==> config.mk <==
export PLATFORM = ihp-sg13g2
export DESIGN_NAME = twos_comp_serial_flat
export DESIGN_NICKNAME = d
export VERILOG_FILES = /design/src/rtl/twos_comp_serial_pkg.sv /design/src/rtl/twos_comp_serial_if.sv /design/src/rtl/twos_comp_serial_slice.sv /design/src/rtl/twos_comp_serial.sv /design/src/flat_wrapper.sv
export SDC_FILE = /design/constraint.sdc
export NUM_CORES = 1
export LEC_CHECK = 0
export BUFFER_PORTS_ARGS = -buffer_cell sg13g2_buf_2
export CORE_MARGIN = 20
export CORE_UTILIZATION = 44
export CTS_CLUSTER_SIZE = 4
export DETAILED_ROUTE_END_ITERATION = 10
export GPL_ROUTABILITY_DRIVEN = 0
export PLACE_DENSITY = 0.73
export SETUP_SLACK_MARGIN = 0.2
export SYNTH_ARGS = -nofsm -noshare
export SYNTH_HDL_FRONTEND = slang
export SYNTH_HIERARCHICAL = 1
export SYNTH_SLANG_ARGS = --single-unit
export TNS_END_PERCENT = 30
==> constraint.sdc <==
create_clock -name t_clk -period 3.1 [get_ports t_clk]
set_input_delay 0.31 -clock t_clk [delete_from_list [all_inputs] [get_ports t_clk]]
set_output_delay 0.31 -clock t_clk [all_outputs]
set_load 0.005 [all_outputs]
==> src/rtl/twos_comp_serial_pkg.sv <==
// Package: twos_pkg
// Purpose: shared types, state codes and helpers for the serial two's-complement
//          engine and its slice.
//   tc_mode_e : operation select carried on in_mode (PASS / NEG / ABS / ONES)
//   IDLE/RUN/DONE : engine state codes
//   chunks()  : number of BPC-wide chunks that make up a WIDTH-bit word
package twos_pkg;

  typedef enum logic [1:0] {
    TC_PASS = 2'b00,
    TC_NEG  = 2'b01,
    TC_ABS  = 2'b10,
    TC_ONES = 2'b11
  } tc_mode_e;

  // Engine states, kept as plain 2-bit codes so they line up with older
  // blocks that compare raw state values.
  localparam logic [1:0] IDLE = 2'd0;
  localparam logic [1:0] RUN  = 2'd1;
  localparam logic [1:0] DONE = 2'd2;

  function automatic int chunks(input int width, input int bpc);
    return width / bpc;
  endfunction

endpackage

==> src/rtl/twos_comp_serial_if.sv <==
// Interface: twos_comp_serial_if
// Purpose: operand and result handshakes of the serial two's-complement engine.
//   in_valid/in_ready/in_data/in_mode     : operand channel (producer -> engine)
//   out_valid/out_ready/out_data/out_ovf/out_zero : result channel (engine -> consumer)
//   master modport : the side that supplies operands and consumes results
//   slave modport  : the engine itself
interface twos_comp_serial_if #(
  parameter int WIDTH = 12
);

  logic             in_valid;
  logic             in_ready;
  logic [WIDTH-1:0] in_data;
  logic [1:0]       in_mode;
  logic             out_valid;
  logic             out_ready;
  logic [WIDTH-1:0] out_data;
  logic             out_ovf;
  logic             out_zero;

  modport master (
    output in_valid, in_data, in_mode, out_ready,
    input  in_ready, out_valid, out_data, out_ovf, out_zero
  );

  modport slave (
    input  in_valid, in_data, in_mode, out_ready,
    output in_ready, out_valid, out_data, out_ovf, out_zero
  );

endinterface

==> src/rtl/twos_comp_serial_slice.sv <==
// Module: tc_slice
// Purpose: combinational BPC-bit slice of the two's-complement engine using the
//          copy-until-first-1-then-invert rule (no carry chain).
//   x        in  : operand chunk, bit 0 is the least significant
//   seen_in  in  : a 1 has already been seen in lower chunks
//   inv      in  : apply the negate rule (NEG, or ABS of a negative operand)
//   ones     in  : plain bitwise invert (ONES mode)
//   o        out : result chunk
//   seen_out out : seen flag handed to the next chunk
module tc_slice #(
  parameter int BPC = 1
) (
  input  logic [BPC-1:0] x,
  input  logic           seen_in,
  input  logic           inv,
  input  logic           ones,
  output logic [BPC-1:0] o,
  output logic           seen_out
);

  logic seenRun;

  // Walk the chunk LSB to MSB: bits are copied until the first 1 has gone
  // past, every later bit is inverted. The 1 itself is copied, which is why
  // the seen flag is updated only after the bit is produced.
  always_comb begin
    seenRun = seen_in;
    o       = '0;
    for (int i = 0; i < BPC; i++) begin
      if (ones) begin
        o[i] = ~x[i];
      end else if (inv && seenRun) begin
        o[i] = ~x[i];
      end else begin
        o[i] = x[i];
      end
      seenRun = seenRun | x[i];
    end
    seen_out = seenRun;
  end

endmodule

==> src/rtl/twos_comp_serial.sv <==
// Module: twos_comp_serial
// Purpose: handshaked serial two's-complement engine. Takes a WIDTH-bit operand
//          and a mode, produces PASS / NEG / ABS / ONES results LSB-first, BPC
//          bits per cycle, and holds the result until it is accepted.
//   t_clk  in  : clock, rising edge
//   t_rst  in  : synchronous active-high reset, aborts any word in flight
//   bus    slave modport of twos_comp_serial_if (operand and result channels)
//   busy   out : engine is not idle
module twos_comp_serial
  import twos_pkg::*;
#(
  parameter int WIDTH = 12,
  parameter int BPC   = 1
) (
  input  logic                t_clk,
  input  logic                t_rst,
  twos_comp_serial_if.slave   bus,
  output logic                busy
);

  localparam int NCHUNK = chunks(WIDTH, BPC);
  localparam int CW     = (NCHUNK > 1) ? $clog2(NCHUNK) : 1;
  localparam logic [WIDTH-1:0] MOST_NEG = {1'b1, {(WIDTH-1){1'b0}}};

  // Reject geometries the slice/shift datapath cannot handle.
  generate
    if ((WIDTH < 2) || (BPC < 1) || ((WIDTH % BPC) != 0)) begin : g_bad_params
      $error("twos_comp_serial: WIDTH must be >= 2 and a multiple of BPC");
    end
  endgenerate

  logic [1:0]       state_q,   state_d;
  logic [CW-1:0]    count_q,   count_d;
  logic             seen_q,    seen_d;
  logic             inv_q,     inv_d;
  logic             ones_q,    ones_d;
  logic [WIDTH-1:0] operand_q, operand_d;
  logic [WIDTH-1:0] result_q,  result_d;
  logic             ovf_q,     ovf_d;
  logic             zero_q,    zero_d;

  tc_mode_e             modeIn;
  logic                 inReady;
  logic                 accept;
  logic                 lastChunk;
  logic [BPC-1:0]       sliceOut;
  logic                 sliceSeen;
  logic [WIDTH+BPC-1:0] shiftCat;
  logic [WIDTH-1:0]     resultShift;

  assign modeIn    = tc_mode_e'(bus.in_mode);
  assign inReady   = (state_q == IDLE) || ((state_q == DONE) && bus.out_ready);
  assign accept    = bus.in_valid && inReady;
  assign lastChunk = (count_q == CW'(NCHUNK - 1));

  tc_slice #(
    .BPC(BPC)
  ) u_slice (
    .x        (operand_q[BPC-1:0]),
    .seen_in  (seen_q),
    .inv      (inv_q),
    .ones     (ones_q),
    .o        (sliceOut),
    .seen_out (sliceSeen)
  );

  // New result bits enter at the top and everything moves down one chunk,
  // so after the last chunk the first-produced bits have reached bit 0.
  assign shiftCat    = {sliceOut, result_q};
  assign resultShift = shiftCat[WIDTH+BPC-1:BPC];

  // Next-state logic. The mode is kept only in decoded form (inv/ones);
  // the operand sign is consumed here at load, the only point where the
  // MSB is needed. Flags are computed from the finished result: with inv
  // set, only the most-negative operand maps onto 100..0.
  always_comb begin
    state_d   = state_q;
    count_d   = count_q;
    seen_d    = seen_q;
    inv_d     = inv_q;
    ones_d    = ones_q;
    operand_d = operand_q;
    result_d  = result_q;
    ovf_d     = ovf_q;
    zero_d    = zero_q;

    case (state_q)
      IDLE: begin
        if (accept) begin
          state_d = RUN;
        end
      end
      RUN: begin
        operand_d = operand_q >> BPC;
        result_d  = resultShift;
        seen_d    = sliceSeen;
        count_d   = count_q + 1'b1;
        if (lastChunk) begin
          state_d = DONE;
          count_d = '0;
          ovf_d   = inv_q && (resultShift == MOST_NEG);
          zero_d  = (resultShift == '0);
        end
      end
      DONE: begin
        if (bus.out_ready) begin
          state_d = accept ? RUN : IDLE;
        end
      end
      default: begin
        state_d = IDLE;
      end
    endcase

    if (accept) begin
      operand_d = bus.in_data;
      inv_d     = (modeIn == TC_NEG) || ((modeIn == TC_ABS) && bus.in_data[WIDTH-1]);
      ones_d    = (modeIn == TC_ONES);
      seen_d    = 1'b0;
      count_d   = '0;
      result_d  = '0;
      ovf_d     = 1'b0;
      zero_d    = 1'b0;
    end
  end

  // State registers; reset drops any word in flight without emitting it.
  always_ff @(posedge t_clk) begin
    if (t_rst) begin
      state_q   <= IDLE;
      count_q   <= '0;
      seen_q    <= 1'b0;
      inv_q     <= 1'b0;
      ones_q    <= 1'b0;
      operand_q <= '0;
      result_q  <= '0;
      ovf_q     <= 1'b0;
      zero_q    <= 1'b0;
    end else begin
      state_q   <= state_d;
      count_q   <= count_d;
      seen_q    <= seen_d;
      inv_q     <= inv_d;
      ones_q    <= ones_d;
      operand_q <= operand_d;
      result_q  <= result_d;
      ovf_q     <= ovf_d;
      zero_q    <= zero_d;
    end
  end

  assign bus.in_ready  = inReady;
  assign bus.out_valid = (state_q == DONE);
  assign bus.out_data  = result_q;
  assign bus.out_ovf   = ovf_q;
  assign bus.out_zero  = zero_q;
  assign busy          = (state_q != IDLE);

endmodule

==> src/flat_wrapper.sv <==
// flat-port wrapper written by rule: the top's interface ports become plain ports
module twos_comp_serial_flat import twos_pkg::*;
#(
  parameter int WIDTH = 12,
  parameter int BPC   = 1
)
  (t_clk, t_rst, busy, bus_in_valid, bus_in_data, bus_in_mode, bus_out_ready, bus_in_ready, bus_out_valid, bus_out_data, bus_out_ovf, bus_out_zero);
  twos_comp_serial_if #(.WIDTH(WIDTH)) bus_i ();
  input  logic t_clk;
  input  logic t_rst;
  output logic busy;
  input wire logic [$bits(bus_i.in_valid)-1:0] bus_in_valid;
  input wire logic [$bits(bus_i.in_data)-1:0] bus_in_data;
  input wire logic [$bits(bus_i.in_mode)-1:0] bus_in_mode;
  input wire logic [$bits(bus_i.out_ready)-1:0] bus_out_ready;
  output wire logic [$bits(bus_i.in_ready)-1:0] bus_in_ready;
  output wire logic [$bits(bus_i.out_valid)-1:0] bus_out_valid;
  output wire logic [$bits(bus_i.out_data)-1:0] bus_out_data;
  output wire logic [$bits(bus_i.out_ovf)-1:0] bus_out_ovf;
  output wire logic [$bits(bus_i.out_zero)-1:0] bus_out_zero;
  assign bus_i.in_valid = bus_in_valid;
  assign bus_i.in_data = bus_in_data;
  assign bus_i.in_mode = bus_in_mode;
  assign bus_i.out_ready = bus_out_ready;
  assign bus_in_ready = bus_i.in_ready;
  assign bus_out_valid = bus_i.out_valid;
  assign bus_out_data = bus_i.out_data;
  assign bus_out_ovf = bus_i.out_ovf;
  assign bus_out_zero = bus_i.out_zero;
  twos_comp_serial #(.WIDTH(WIDTH), .BPC(BPC)) u_core (.t_clk(t_clk), .t_rst(t_rst), .bus(bus_i), .busy(busy));
endmodule
# Word-level counts from Yosys, hierarchy flattened
# Index checks and enable logic that the tools add are counted.
classes:
  mux: 10
  n_reduce_logical: 14
  n_bitwise: 2
  add_sub_neg: 1
  n_eq_ne: 10
ops:
  columns: ["cell", "n"]
  rows:
  - ["$mux W12", 2]
  - ["$eq A12 B12 Y1 const B", 1]
  - ["$logic_not A12 Y1", 1]
  - ["$eq A2 B2 Y1 const B", 3]
  - ["$mux W2", 3]
  - ["$pmux W2 S3", 1]
  - ["$logic_and A1 B1 Y1", 5]
  - ["$add A4 B1 Y4 const B", 1]
  - ["$eq A2 B1 Y1 const B", 2]
  - ["$eq A4 B4 Y1 const B", 1]
  - ["$mux W4", 1]
  - ["$ne A2 B1 Y1 const B", 2]
  - ["$reduce_bool A2 Y1", 2]
  - ["$mux W1", 3]
  - ["$reduce_and A3 Y1", 1]
  - ["$logic_not A2 Y1", 1]
  - ["$logic_or A1 B1 Y1", 2]
  - ["$ne A2 B2 Y1 const B", 1]
  - ["$reduce_and A2 Y1", 1]
  - ["$reduce_or A2 Y1", 1]
  - ["$not A1 Y1", 1]
  - ["$or A1 B1 Y1", 1]
word_totals:
  output_inout_bits: 17
  word_cells: 46
  register_bits: 35
  inputBits: 18

# Longest topological paths before layout
# Gate-level depths: netlist (run 1).
logic_depth:
  word_depth: 7
  mapped_depth: 6

# By module
# The synthesis (run 1) kept the hierarchy.
by_module_without_submodules:
  columns: ["module", "instances", "cells_each", "area_each_um2", "seq_area_each_um2"]
  rows:
  - ["twos_comp_serial", 1, 185, 3088.1, 1714.6]
  - ["tc_slice", 1, 3, 38.1, 0.0]

# Worst setup path after synthesis (run 1)
# OpenSTA, ideal clock, no wires.
synth_path:
  kind: "input port to flip-flop"
  from: "input bus_in_valid"
  to: "register u_core.count_q[0]"
  t_required_ns: 2.980
  arrival_time_ns: 0.880
  setup_slack_ns: 2.100
  setup_time_ns: 0.120
  path_stages: 6
  path_buffers: 2
  cell_sequence: "nor2b_1 > nand2_1 > nand2b_1 > buf_2 > buf_2 > nor2_1"
synth_between:
  elab_chain_cells: 2
synth_lines:
  columns: ["item", "line", "rtl"]
  rows:
  - ["start: declaration", "flat_wrapper.sv:12", "input wire logic [$bits(bus_i.in_valid)-1:0] bus_in_valid;"]
  - ["$logic_and A1 B1 Y1", "twos_comp_serial.sv:53", "assign accept = bus.in_valid && inReady;"]
  - ["$reduce_or A2 Y1 (no source line)", null, null]
  - ["end signal: assignment", "twos_comp_serial.sv:141", "count_q <= count_d;"]
  - ["end: declaration", "twos_comp_serial.sv:33", "logic [CW-1:0] count_q, count_d;"]
# No other way between the ends.
# A chain may end at the register's enable or synchronous reset.

# Worst setup path after layout (run 1)
layout_path:
  from: "register u_core.state_q[1]"
  to: "output bus_in_ready"
layout_between:
  elab_chain_cells: 3
layout_lines:
  columns: ["item", "line", "rtl"]
  rows:
  - ["start: declaration", "twos_comp_serial.sv:32", "logic [1:0] state_q, state_d;"]
  - ["start signal: assignment", "twos_comp_serial.sv:140", "state_q <= state_d;"]
  - ["$eq A2 B2 Y1", "twos_comp_serial.sv:52", "assign inReady = (state_q == IDLE) || ((state_q == DONE) && bus.out_ready);"]
  - ["$logic_and A1 B1 Y1", "twos_comp_serial.sv:52", null]
  - ["$logic_or A1 B1 Y1 *", "twos_comp_serial.sv:52", null]
  - ["end: declaration", "flat_wrapper.sv:16", "output wire logic [$bits(bus_i.in_ready)-1:0] bus_in_ready;"]
# Every way passes the cells marked *; elsewhere a longest branch is shown, timed or not.

==> impl_metrics.yaml, run 1 <==
die:
  floorplan.rows: 21
  dieWidth_um: 124
  core_region_area_sq_mm: 0.00667
  chipHeight_um: 124
  num_io_pins: 35
  initial_utilization_pct: 46.9
  die_footprint_sq_mm: 0.0154
  nWellTaps: 0
clock_tree:
  cts_root_buffer: "sg13g2_buf_4"
  maximum_count_of_clock_buffers_along_a_single_path: 2
  clkLatencyLatePin_ps: 230
  cts_setup_buffers: 0
  ctsResizeCount: 0
  tritoncts: "built"
  cts_inserted_buffers: 9
  cts-htree-levels: 3
  clk_pin_slew_ps: 40
  cts.sink_count: 35
  hold_buffers: 0
synth:
  dominant_combinational_cell_family_by_area_after_synthesis: "simple AND/OR/NAND/NOR gates"
  synth-xor-area-share_pct: 1.39
  synth_warnings: 5
  synth_register_bits: 35
  synth_compound_area_share_pct: 12.5
  synth-main-ff-cell: "sg13g2_dfrbpq_1"
  post-synth-top-count-cell: "sg13g2_dfrbpq_1"
  avgSynthCellArea_sq_um: 16.6
  synth.cell_area_sq_mm: 0.00313
  synth.mux.area_fraction_pct: 0.580
  synthesis.instances: 188
  post_synth_num_cell_types: 26
  synth-seq-area-share_pct: 54.8
  post_synth_and_or_nand_nor_area_fraction_pct: 26.6
  netlist_top_cells_area: "sg13g2_dfrbpq_1, sg13g2_nand2_1, sg13g2_a21oi_1"
  synth_top_cell_by_area: "sg13g2_dfrbpq_1"
  synth_top_area_share_pct: 54.8
  synth.top_cells.by_count: "sg13g2_dfrbpq_1, sg13g2_nand2_1, sg13g2_a21oi_1, sg13g2_nor2_1, sg13g2_nor3_1"
worst_setup_path:
  worstSetupEndpointType: "primary output"
  critPathKind: "flip-flop to primary output"
  critPathArrivalTime_ps: 880
  critical_path_peak_fanout: 6
  required_ps: 2790
  setup.worst_path.start_class: "flip-flop"
drt:
  initialDrtViolationCount: 31
  num_vias: 1448
  vias_per_cell: 5.30
  route.final.wire_length_um: 5700
  post-route-drc-count: 0
  routed_wire_length_per_instance_um: 20.9
  postRouteAntennaNets: 0
  drt_pre_antenna_iters: 4
final_layout:
  area_growth_pct: 22.9
  fin_nets: 288
  final_layout_size_suffix_gt1_share_pct: 16.5
  n_antenna_cell: 0
  filler_cell_count: 380
timing:
  slew_hr_pct: 90.7
  postLayoutSetupSlackWorst_ps: 1910
  fin_setup_tns_ps: 0
  final-setup-viol-count: 0
  number_of_max_fanout_violations_in_the_final_report: 0
  finalCritPeriodShare_pct: 38.3
  finalMaxSlewViolations: 0
  max_freq_mhz: 841
  final.setup_skew_ps: 5.64
  tightest_slew_ps: 232
  setup_repair_after_global_routing_missed_its_margin: "no"
  finalCriticalPeriod_ps: 1190
  final_hold_viol_count: 0
pwr:
  power-per-cell-area_mw_per_mm2: 243
  leakage_power_figure_nw: 189
  power.ir.vdd_worst_uv: 3320
grt:
  grt_max_degree: 9
  grt_first_pass_wirelength_um: 9400
  grt.total_usage_pct: 5.58
  grt-ovfl-total: 0
  number_of_global_route_vias_before_repair: 1558
  initial_antenna_violation_count: 0
flow_run:
  cap_violations: 0
placed_design:
  hpwl_um: 4380
  io_buffers: 34
  place_ws_ps: 1840
run_status:
  status: "complete, no violations"
worst_hold_path:
  hold_class: "input pin to flip-flop"
==> power breakdown <==
part           internal [mW]  switching, mW
combinational         0.0305         0.0424
clock                  0.111          0.109
sequential             0.631        0.00753
==> cell type report <==
| type | instances | area, sq um | area share [%] |
|---|---|---|---|
| Clock buffer | 9 | 131 | 3.40 |
| Clock inverter | 5 | 27.2 | 0.709 |
| Inverter | 1 | 5.44 | 0.142 |
| Multi-Input combinational cell | 138 | 1280 | 33.4 |
| Sequential cell | 35 | 1710 | 44.6 |
| Tie cell | 35 | 254 | 6.61 |
| Timing Repair Buffer | 50 | 425 | 11.1 |
==> layout by cell type, fill, tap and decap left out, types with 4 or more instances in the layout <==
cell             instances
sg13g2_a221oi_1         11
sg13g2_nand2b_1          5
sg13g2_dfrbpq_1         35
sg13g2_buf_2            34
sg13g2_nand2_1          31
sg13g2_a21oi_1          20
sg13g2_and2_1           12
sg13g2_nor2b_1           5
sg13g2_nand3_1           4
sg13g2_inv_1             6
sg13g2_nor3_1           13
sg13g2_o21ai_1           4
sg13g2_nor2_1           17
sg13g2_buf_4             9
sg13g2_tiehi            35
sg13g2_buf_1            16
==> path summary, 6_finish.rpt <==
kind | to | slack [ps] | startpoint | depth (start not counted)
setup reg to reg | u_core/bus.out_ovf$_SDFFE_PP0P_ | 2000 | u_core/state_q[0]$_SDFFE_PP0P_ | 4
hold reg to reg | u_core/bus.out_data[0]$_SDFFE_PP0P_ | 310 | u_core/bus.out_data[0]$_SDFFE_PP0P_ | 2
setup / recovery | bus_in_ready | 1910 | u_core/state_q[1]$_SDFFE_PP0P_ | 3
hold / removal | u_core/ones_q$_SDFFE_PP0P_ | 230 | t_rst | 2
==> critical path, cell delays in order, from the launching register on <==
cell and delay, ps:
sg13g2_dfrbpq_1 220, sg13g2_nor2b_1 100, sg13g2_nor2_1 200, sg13g2_buf_2 140
==> stage by stage <==
stage	hold slack [ps]	util (%)	total power [mW]	cell area, sq um	std cells
2_1_floorplan	274	-	0.696	3370	222
3_3_place_gp	294	55.2	0.718	3680	259
3_5_place_dp	297	55.2	0.718	3680	259
4_1_cts	227	57.6	0.937	3840	273
5_1_grt	225	57.6	0.966	3840	273
6_report	230	57.6	0.932	3840	273
==> kinds of logic (layout without fill, tap and decap cells) <==
family / count (synthesis) / count (layout)
xor+xnor: 3 / 3
flops: 35 / 35
buf+inv: 14 / 65
other cells: 1 / 35
compound gates: 36 / 36
mux: 1 / 1
simple gates: 98 / 98
==> layer usage <==
layer	wire (um)	up-vias	track usage, %	share of wire [%]
Metal1	-	811	-	-
Metal3	2710	8	9.32	48
Metal5	0	-	0	0
Metal4	34	0	0	0.60
Metal2	2950	629	13.5	52
==> flip-flops by register name (all words and copies together), names as in the netlist <==
| register | flops |
|---|---|
| u_core/bus.out_data | 12 |
| u_core/operand_q | 12 |
| u_core/count_q | 4 |
| u_core/state_q | 2 |
| u_core/bus.out_ovf | 1 |
| u_core/bus.out_zero | 1 |
| u_core/inv_q | 1 |
| u_core/ones_q | 1 |
| u_core/seen_q | 1 |
(Power assumes the default switching activity.)
==> inputs of run 2 (changes only) <==
--- a/config.mk
+++ b/config.mk
@@ -5,13 +5,14 @@
 export SDC_FILE = /design/constraint.sdc
 export NUM_CORES = 1
 export LEC_CHECK = 0
+export ABC_AREA = 1
 export BUFFER_PORTS_ARGS = -buffer_cell sg13g2_buf_2
 export CORE_MARGIN = 20
 export CORE_UTILIZATION = 44
 export CTS_CLUSTER_SIZE = 4
 export DETAILED_ROUTE_END_ITERATION = 10
 export GPL_ROUTABILITY_DRIVEN = 0
-export PLACE_DENSITY = 0.73
+export PLACE_DENSITY = 0.74
 export SETUP_SLACK_MARGIN = 0.2
 export SYNTH_ARGS = -nofsm -noshare
 export SYNTH_HDL_FRONTEND = slang
==> constraint.sdc (replaced) <==
create_clock -name t_clk -period 1 [get_ports t_clk]
set_input_delay 0.1 -clock t_clk [delete_from_list [all_inputs] [get_ports t_clk]]
set_output_delay 0.1 -clock t_clk [all_outputs]
set_load 0.005 [all_outputs]
==> impl_metrics.yaml, run 2 <==
grt:
  grt-ovfl-total: 0
  number_of_global_route_vias_before_repair: 1719
  grt_max_degree: 9
  grt.total_usage_pct: 5.96
  initial_antenna_violation_count: 0
  grt_first_pass_wirelength_um: 10600
clock_tree:
  maximum_count_of_clock_buffers_along_a_single_path: 2
  clkLatencyLatePin_ps: 230
  cts_root_buffer: "sg13g2_buf_4"
  tritoncts: "built"
  cts_inserted_buffers: 9
  cts.sink_count: 35
  clk_pin_slew_ps: 40
  cts-htree-levels: 3
  hold_buffers: 0
final_layout:
  leading_cell_type_in_the_layout_fill_and_taps_excluded: "sg13g2_nand2_1"
  fin_nets: 356
  final_cell_mix: "sg13g2_nand2_1, sg13g2_buf_2, sg13g2_tiehi, sg13g2_dfrbpq_1, sg13g2_nand3_1"
  n_antenna_cell: 0
  final_layout_size_suffix_gt1_share_pct: 31.8
  postLayoutCellArea_sq_mm: 0.00465
  area_growth_pct: 32.3
  filler_cell_count: 396
die:
  num_io_pins: 35
  floorplan.rows: 22
  dieWidth_um: 129
  die_footprint_sq_mm: 0.0167
  chipHeight_um: 129
  nWellTaps: 0
  core_region_area_sq_mm: 0.00738
  initial_utilization_pct: 47.6
synth:
  synthesis.instances: 236
  synth_register_bits: 35
  synth_warnings: 5
  netlist_top_cells_area: "sg13g2_dfrbpq_1, sg13g2_nand2_1, sg13g2_a21oi_1"
  synth.cell_area_sq_mm: 0.00351
  synth-main-ff-cell: "sg13g2_dfrbpq_1"
  synth.top_cells.by_count: "sg13g2_nand2_1, sg13g2_dfrbpq_1, sg13g2_a21oi_1, sg13g2_nand3_1"
  post_synth_num_cell_types: 23
  synth_top_cell_by_area: "sg13g2_dfrbpq_1"
  synth_top_area_share_pct: 48.8
  avgSynthCellArea_sq_um: 14.9
  synth-seq-area-share_pct: 48.8
  post-synth-top-count-cell: "sg13g2_nand2_1"
pwr:
  total_power_mw: 3.07
  power.ir.vdd_worst_uv: 6300
  power-per-cell-area_mw_per_mm2: 660
  leakage_power_figure_nw: 199
worst_setup_path:
  critPathArrivalTime_ps: 1030
  critical_path_peak_fanout: 3
  required_ps: 1100
  setup.worst_path.start_class: "flip-flop"
  critPathKind: "flip-flop to flip-flop"
  r2r_slack_ps: 70
  worstSetupEndpointType: "flip-flop"
timing:
  number_of_max_fanout_violations_in_the_final_report: 0
  finalCritPeriodShare_pct: 92.7
  finalCriticalPeriod_ps: 927
  tightest_slew_ps: 164
  final.setup_skew_ps: 6.00
  final-setup-viol-count: 0
  fin_setup_tns_ps: 0
  slew_hr_pct: 93.5
  postLayoutSetupSlackWorst_ps: 73.0
  finalMaxSlewViolations: 0
  final_hold_viol_count: 0
  setup_repair_after_global_routing_missed_its_margin: "yes"
  max_freq_mhz: 1080
drt:
  routed_wire_length_per_instance_um: 20.1
  vias_per_cell: 5.15
  postRouteAntennaNets: 0
  route.final.wire_length_um: 6880
  num_vias: 1766
  initialDrtViolationCount: 145
  post-route-drc-count: 0
  drt_pre_antenna_iters: 4
placed_design:
  hpwl_um: 5010
  placed_area_sq_mm: 0.00407
  place_ws_ps: 38.4
  io_buffers: 34
run_status:
  status: "complete, no violations"
flow_run:
  cap_violations: 0
worst_hold_path:
  hold_class: "input pin to flip-flop"
==> run 2: changes by cell type after synthesis, moves of 5 or more <==
| cell | change |
|---|---|
| sg13g2_inv_1 | +14 |
| sg13g2_nand2_2 | +8 |
| sg13g2_a21oi_1 | +7 |
| sg13g2_nand3_1 | +21 |
| sg13g2_nand2_1 | +33 |
| sg13g2_buf_1 | -7 |
| sg13g2_inv_2 | +5 |
| sg13g2_and2_1 | -12 |
| sg13g2_a221oi_1 | -11 |
| sg13g2_nor3_1 | -9 |
==> run 2: final timing paths <==
| check | from | endpoint | cells past startpoint |
|---|---|---|---|
| hold reg to reg | u_core/bus.out_data[0]$_SDFFE_PP0P_ | u_core/bus.out_data[0]$_SDFFE_PP0P_ | 2 |
| setup reg to reg | u_core/inv_q$_SDFFE_PP0P_ | u_core/bus.out_ovf$_SDFFE_PP0P_ | 8 |
| setup / recovery | u_core/inv_q$_SDFFE_PP0P_ | u_core/bus.out_ovf$_SDFFE_PP0P_ | 8 |
| hold / removal | t_rst | u_core/operand_q[10]$_SDFFE_PP0P_ | 2 |
==> run 2: layout make-up <==
cell class                      count  area (sq um)  share of cell area, %
Clock buffer                       11           145                   3.12
Clock inverter                      5          27.2                  0.585
Inverter                           21           149                   3.20
Multi-Input combinational cell    166          1490                   32.1
Sequential cell                    35          1720                   37.0
Tie cell                           35           254                   5.46
Timing Repair Buffer               70           860                   18.5
==> run 2: routing by layer <==
metal	share of wire (%)	wire, um	GRT usage [%]	vias up
Metal5	0	0	0	-
Metal4	2.8	191	0	0
Metal3	37	2570	8.48	46
Metal2	60	4120	16.3	764
Metal1	-	-	-	956
==> run 2: critical path, stage by stage (launching register included) <==
cell             delay (ps)
sg13g2_dfrbpq_2         200
sg13g2_nand2_2           50
sg13g2_nand3_1          120
sg13g2_nand2_2           60
sg13g2_nand2_1           50
sg13g2_nor2_1            70
sg13g2_nor2b_1          120
sg13g2_nand2_1           60
sg13g2_a21oi_1           60
==> run 2: repair_timing <==
| action | CTS | global route |
|---|---|---|
| endpoints found under the setup margin | 34 | 37 |
| pin swaps | 5 | 12 |
| setup buffers | 9 | 5 |
| resized for setup | 31 | 15 |
| hold endpoints to repair | 0 | 0 |
==> run 2: per-stage QoR <==
stage	utilization, %	hold slack, ps	instances
final	63.0	47.7	343
after global routing	63.0	36.8	343
after CTS	61.1	41.4	338
after detailed placement	55.2	290	313
after global placement	55.2	281	313
after floorplan	-	214	270
==> run 2: kinds of logic (layout without fill, tap and decap cells) <==
group / after synthesis / after routing / share of synthesized area (%)
other cells: 1 / 35 / 0.207
compound gates: 35 / 35 / 10.0
buf+inv: 34 / 107 / 10.4
simple gates: 131 / 131 / 30.6
flops: 35 / 35 / 48.8
==> run 2: report_power, final <==
| group | switching, mW | internal, mW |
|---|---|---|
| Combinational | 0.185 | 0.192 |
| Clock | 0.345 | 0.367 |
| Sequential | 0.0232 | 1.96 |
| Total | 0.554 | 2.51 |
==> inputs of run 3 (changes only) <==
--- a/config.mk
+++ b/config.mk
@@ -12,6 +12,7 @@
 export CTS_CLUSTER_SIZE = 4
 export DETAILED_ROUTE_END_ITERATION = 10
 export GPL_ROUTABILITY_DRIVEN = 0
+export GPL_TIMING_DRIVEN = 0
 export PLACE_DENSITY = 0.74
 export SETUP_SLACK_MARGIN = 0.2
 export SYNTH_ARGS = -nofsm -noshare
==> impl_metrics.yaml, run 3 (synthesized netlist as in run 2, its figures left out) <==
clock_tree:
  clk_pin_slew_ps: 40
  tritoncts: "built"
  cts-htree-levels: 3
  maximum_count_of_clock_buffers_along_a_single_path: 2
  cts.sink_count: 35
  cts_inserted_buffers: 9
  cts_root_buffer: "sg13g2_buf_4"
  clkLatencyLatePin_ps: 220
  hold_buffers: 0
drt:
  num_vias: 1869
  wl_metal2_um: 4700
  metal4_wirelength_um: 341
  topRoutingLayerUsed: "Metal4"
  route.metal3.wl_um: 3130
  postRouteAntennaNets: 0
  vias_per_cell: 5.39
  route.final.wire_length_um: 8170
  post-route-drc-count: 0
  drt_pre_antenna_iters: 4
  routed_wire_length_per_instance_um: 23.5
  initialDrtViolationCount: 110
placed_design:
  io_buffers: 32
  hpwl_um: 4940
  placed_area_sq_mm: 0.00415
  place_ws_ps: -434
worst_setup_path:
  slowest_delay_ps: 210
  critical_path_buf_inv_count: 5
  required_ps: 1100
  timing.critical_path.max_delay_family: "buffers and inverters"
  worstSetupEndpointType: "flip-flop"
  setup.worst_path.start_class: "flip-flop"
  timing.critical_path.slowest_stage_cell: "sg13g2_dfrbpq_2"
  critical_path_peak_fanout: 4
  crit_path_cell_trace: "inv_2, nand3_1, buf_8, buf_16, buf_16, buf_4, nor2_2, a21oi_2, nor2_2"
  critPathArrivalTime_ps: 1100
  critPathKind: "flip-flop to flip-flop"
timing:
  finalCritPeriodShare_pct: 99.7
  max_freq_mhz: 1000
  final-setup-viol-count: 0
  slew_hr_pct: 91.0
  fin_setup_tns_ps: 0
  finalHoldWorstSlack_ps: 86.6
  number_of_max_fanout_violations_in_the_final_report: 0
  tightest_slew_ps: 226
  final_hold_viol_count: 0
  final.setup_skew_ps: 3.79
  finalMaxSlewViolations: 0
  postLayoutSetupSlackWorst_ps: 3.24
  setup_repair_after_global_routing_missed_its_margin: "yes"
  finalCriticalPeriod_ps: 997
flow_run:
  cap_violations: 0
grt:
  grt_first_pass_wirelength_um: 10900
  grt_max_degree: 9
  initial_antenna_violation_count: 0
  grt-ovfl-total: 0
  grt.total_usage_pct: 6.06
  number_of_global_route_vias_before_repair: 1731
pwr:
  switching_share_of_power_pct: 18.9
  power.ir.vdd_worst_uv: 6200
  seqPwrFrac_pct: 61.7
  power-per-cell-area_mw_per_mm2: 618
  switchingPower_mw: 0.606
  power.clock.fraction_pct: 21.9
  leakage_power_figure_nw: 179
  combinationalPowerShare_pct: 16.5
  p_int_mw: 2.60
run_status:
  status: "complete, no violations"
worst_hold_path:
  hold_class: "input pin to flip-flop"
die:
  die_footprint_sq_mm: 0.0167
  num_io_pins: 35
  dieWidth_um: 129
  chipHeight_um: 129
  nWellTaps: 0
  floorplan.rows: 22
  core_region_area_sq_mm: 0.00738
  initial_utilization_pct: 47.6
final_layout:
  area_growth_pct: 47.6
  leading_cell_type_in_the_layout_fill_and_taps_excluded: "sg13g2_nand2_1"
  postLayoutCellArea_sq_mm: 0.00519
  fin_nets: 362
  final_cell_mix: "sg13g2_nand2_1, sg13g2_buf_2, sg13g2_tiehi, sg13g2_dfrbpq_1, sg13g2_nand3_1"
  n_antenna_cell: 0
  filler_cell_count: 353
  final_layout_size_suffix_gt1_share_pct: 40.9
-- run 3: area by class of cell --
cell class	instances	area [sq um]	area share [%]
flip-flops and latches	35	1720	33.2
multi-input cells	166	1610	31.1
repair buffers	63	973	18.7
plain buffers	13	339	6.54
tie cells	35	254	4.90
inverters	21	132	2.55
clock buffers	9	131	2.52
clock inverters	5	27.2	0.525
-- run 3: power groups by stage --
stage	logic, mW	registers [mW]	clock network, mW
2_1_floorplan	0.208	1.99	0
3_3_place_gp	0.276	2.00	0
6_report	0.528	1.98	0.701
5_1_grt	0.560	1.98	0.765
3_5_place_dp	0.297	2.00	0
4_1_cts	0.390	1.97	0.703
-- run 3: worst paths after layout --
| path | slack, ps | to | start | cells after the start |
|---|---|---|---|---|
| min | 90 | u_core/operand_q[11]$_SDFFE_PP0P_ | bus_in_data[11] | 3 |
| min reg2reg | 310 | u_core/bus.out_ovf$_SDFFE_PP0P_ | u_core/bus.out_ovf$_SDFFE_PP0P_ | 2 |
| max reg2reg | 3 | u_core/ones_q$_SDFFE_PP0P_ | u_core/state_q[0]$_SDFFE_PP0P_ | 9 |
| max | 3 | u_core/ones_q$_SDFFE_PP0P_ | u_core/state_q[0]$_SDFFE_PP0P_ | 9 |
-- run 3: tightest hold or removal path, delay by kind of cell --
kind	cells	cell delay [ps]
buffers and inverters	1	60
and+or+nand+nor	1	40
AOI/OAI and AO/OA	1	70
-- run 3: per-layer routing --
layer	vias up	GRT usage, %
Metal5	-	0
Metal4	0	0
Metal3	47	9.07
Metal2	861	16.0
Metal1	961	-
-- run 3: stage by stage --
| step | total power, mW | cells | utilization (%) |
|---|---|---|---|
| 2_1_floorplan | 2.20 | 270 | - |
| 3_3_place_gp | 2.27 | 302 | 54.9 |
| 3_5_place_dp | 2.29 | 315 | 56.2 |
| 4_1_cts | 3.07 | 335 | 62.5 |
| 5_1_grt | 3.30 | 347 | 70.2 |
| 6_report | 3.21 | 347 | 70.2 |
-- run 3: timing repair --
item | 4_1_cts | 5_1_grt
resized for setup | 39 | 66
hold endpoints to repair | 0 | 0
setup buffers | 6 | 12
endpoints found under the setup margin | 35 | 37
pin swaps | 5 | 15
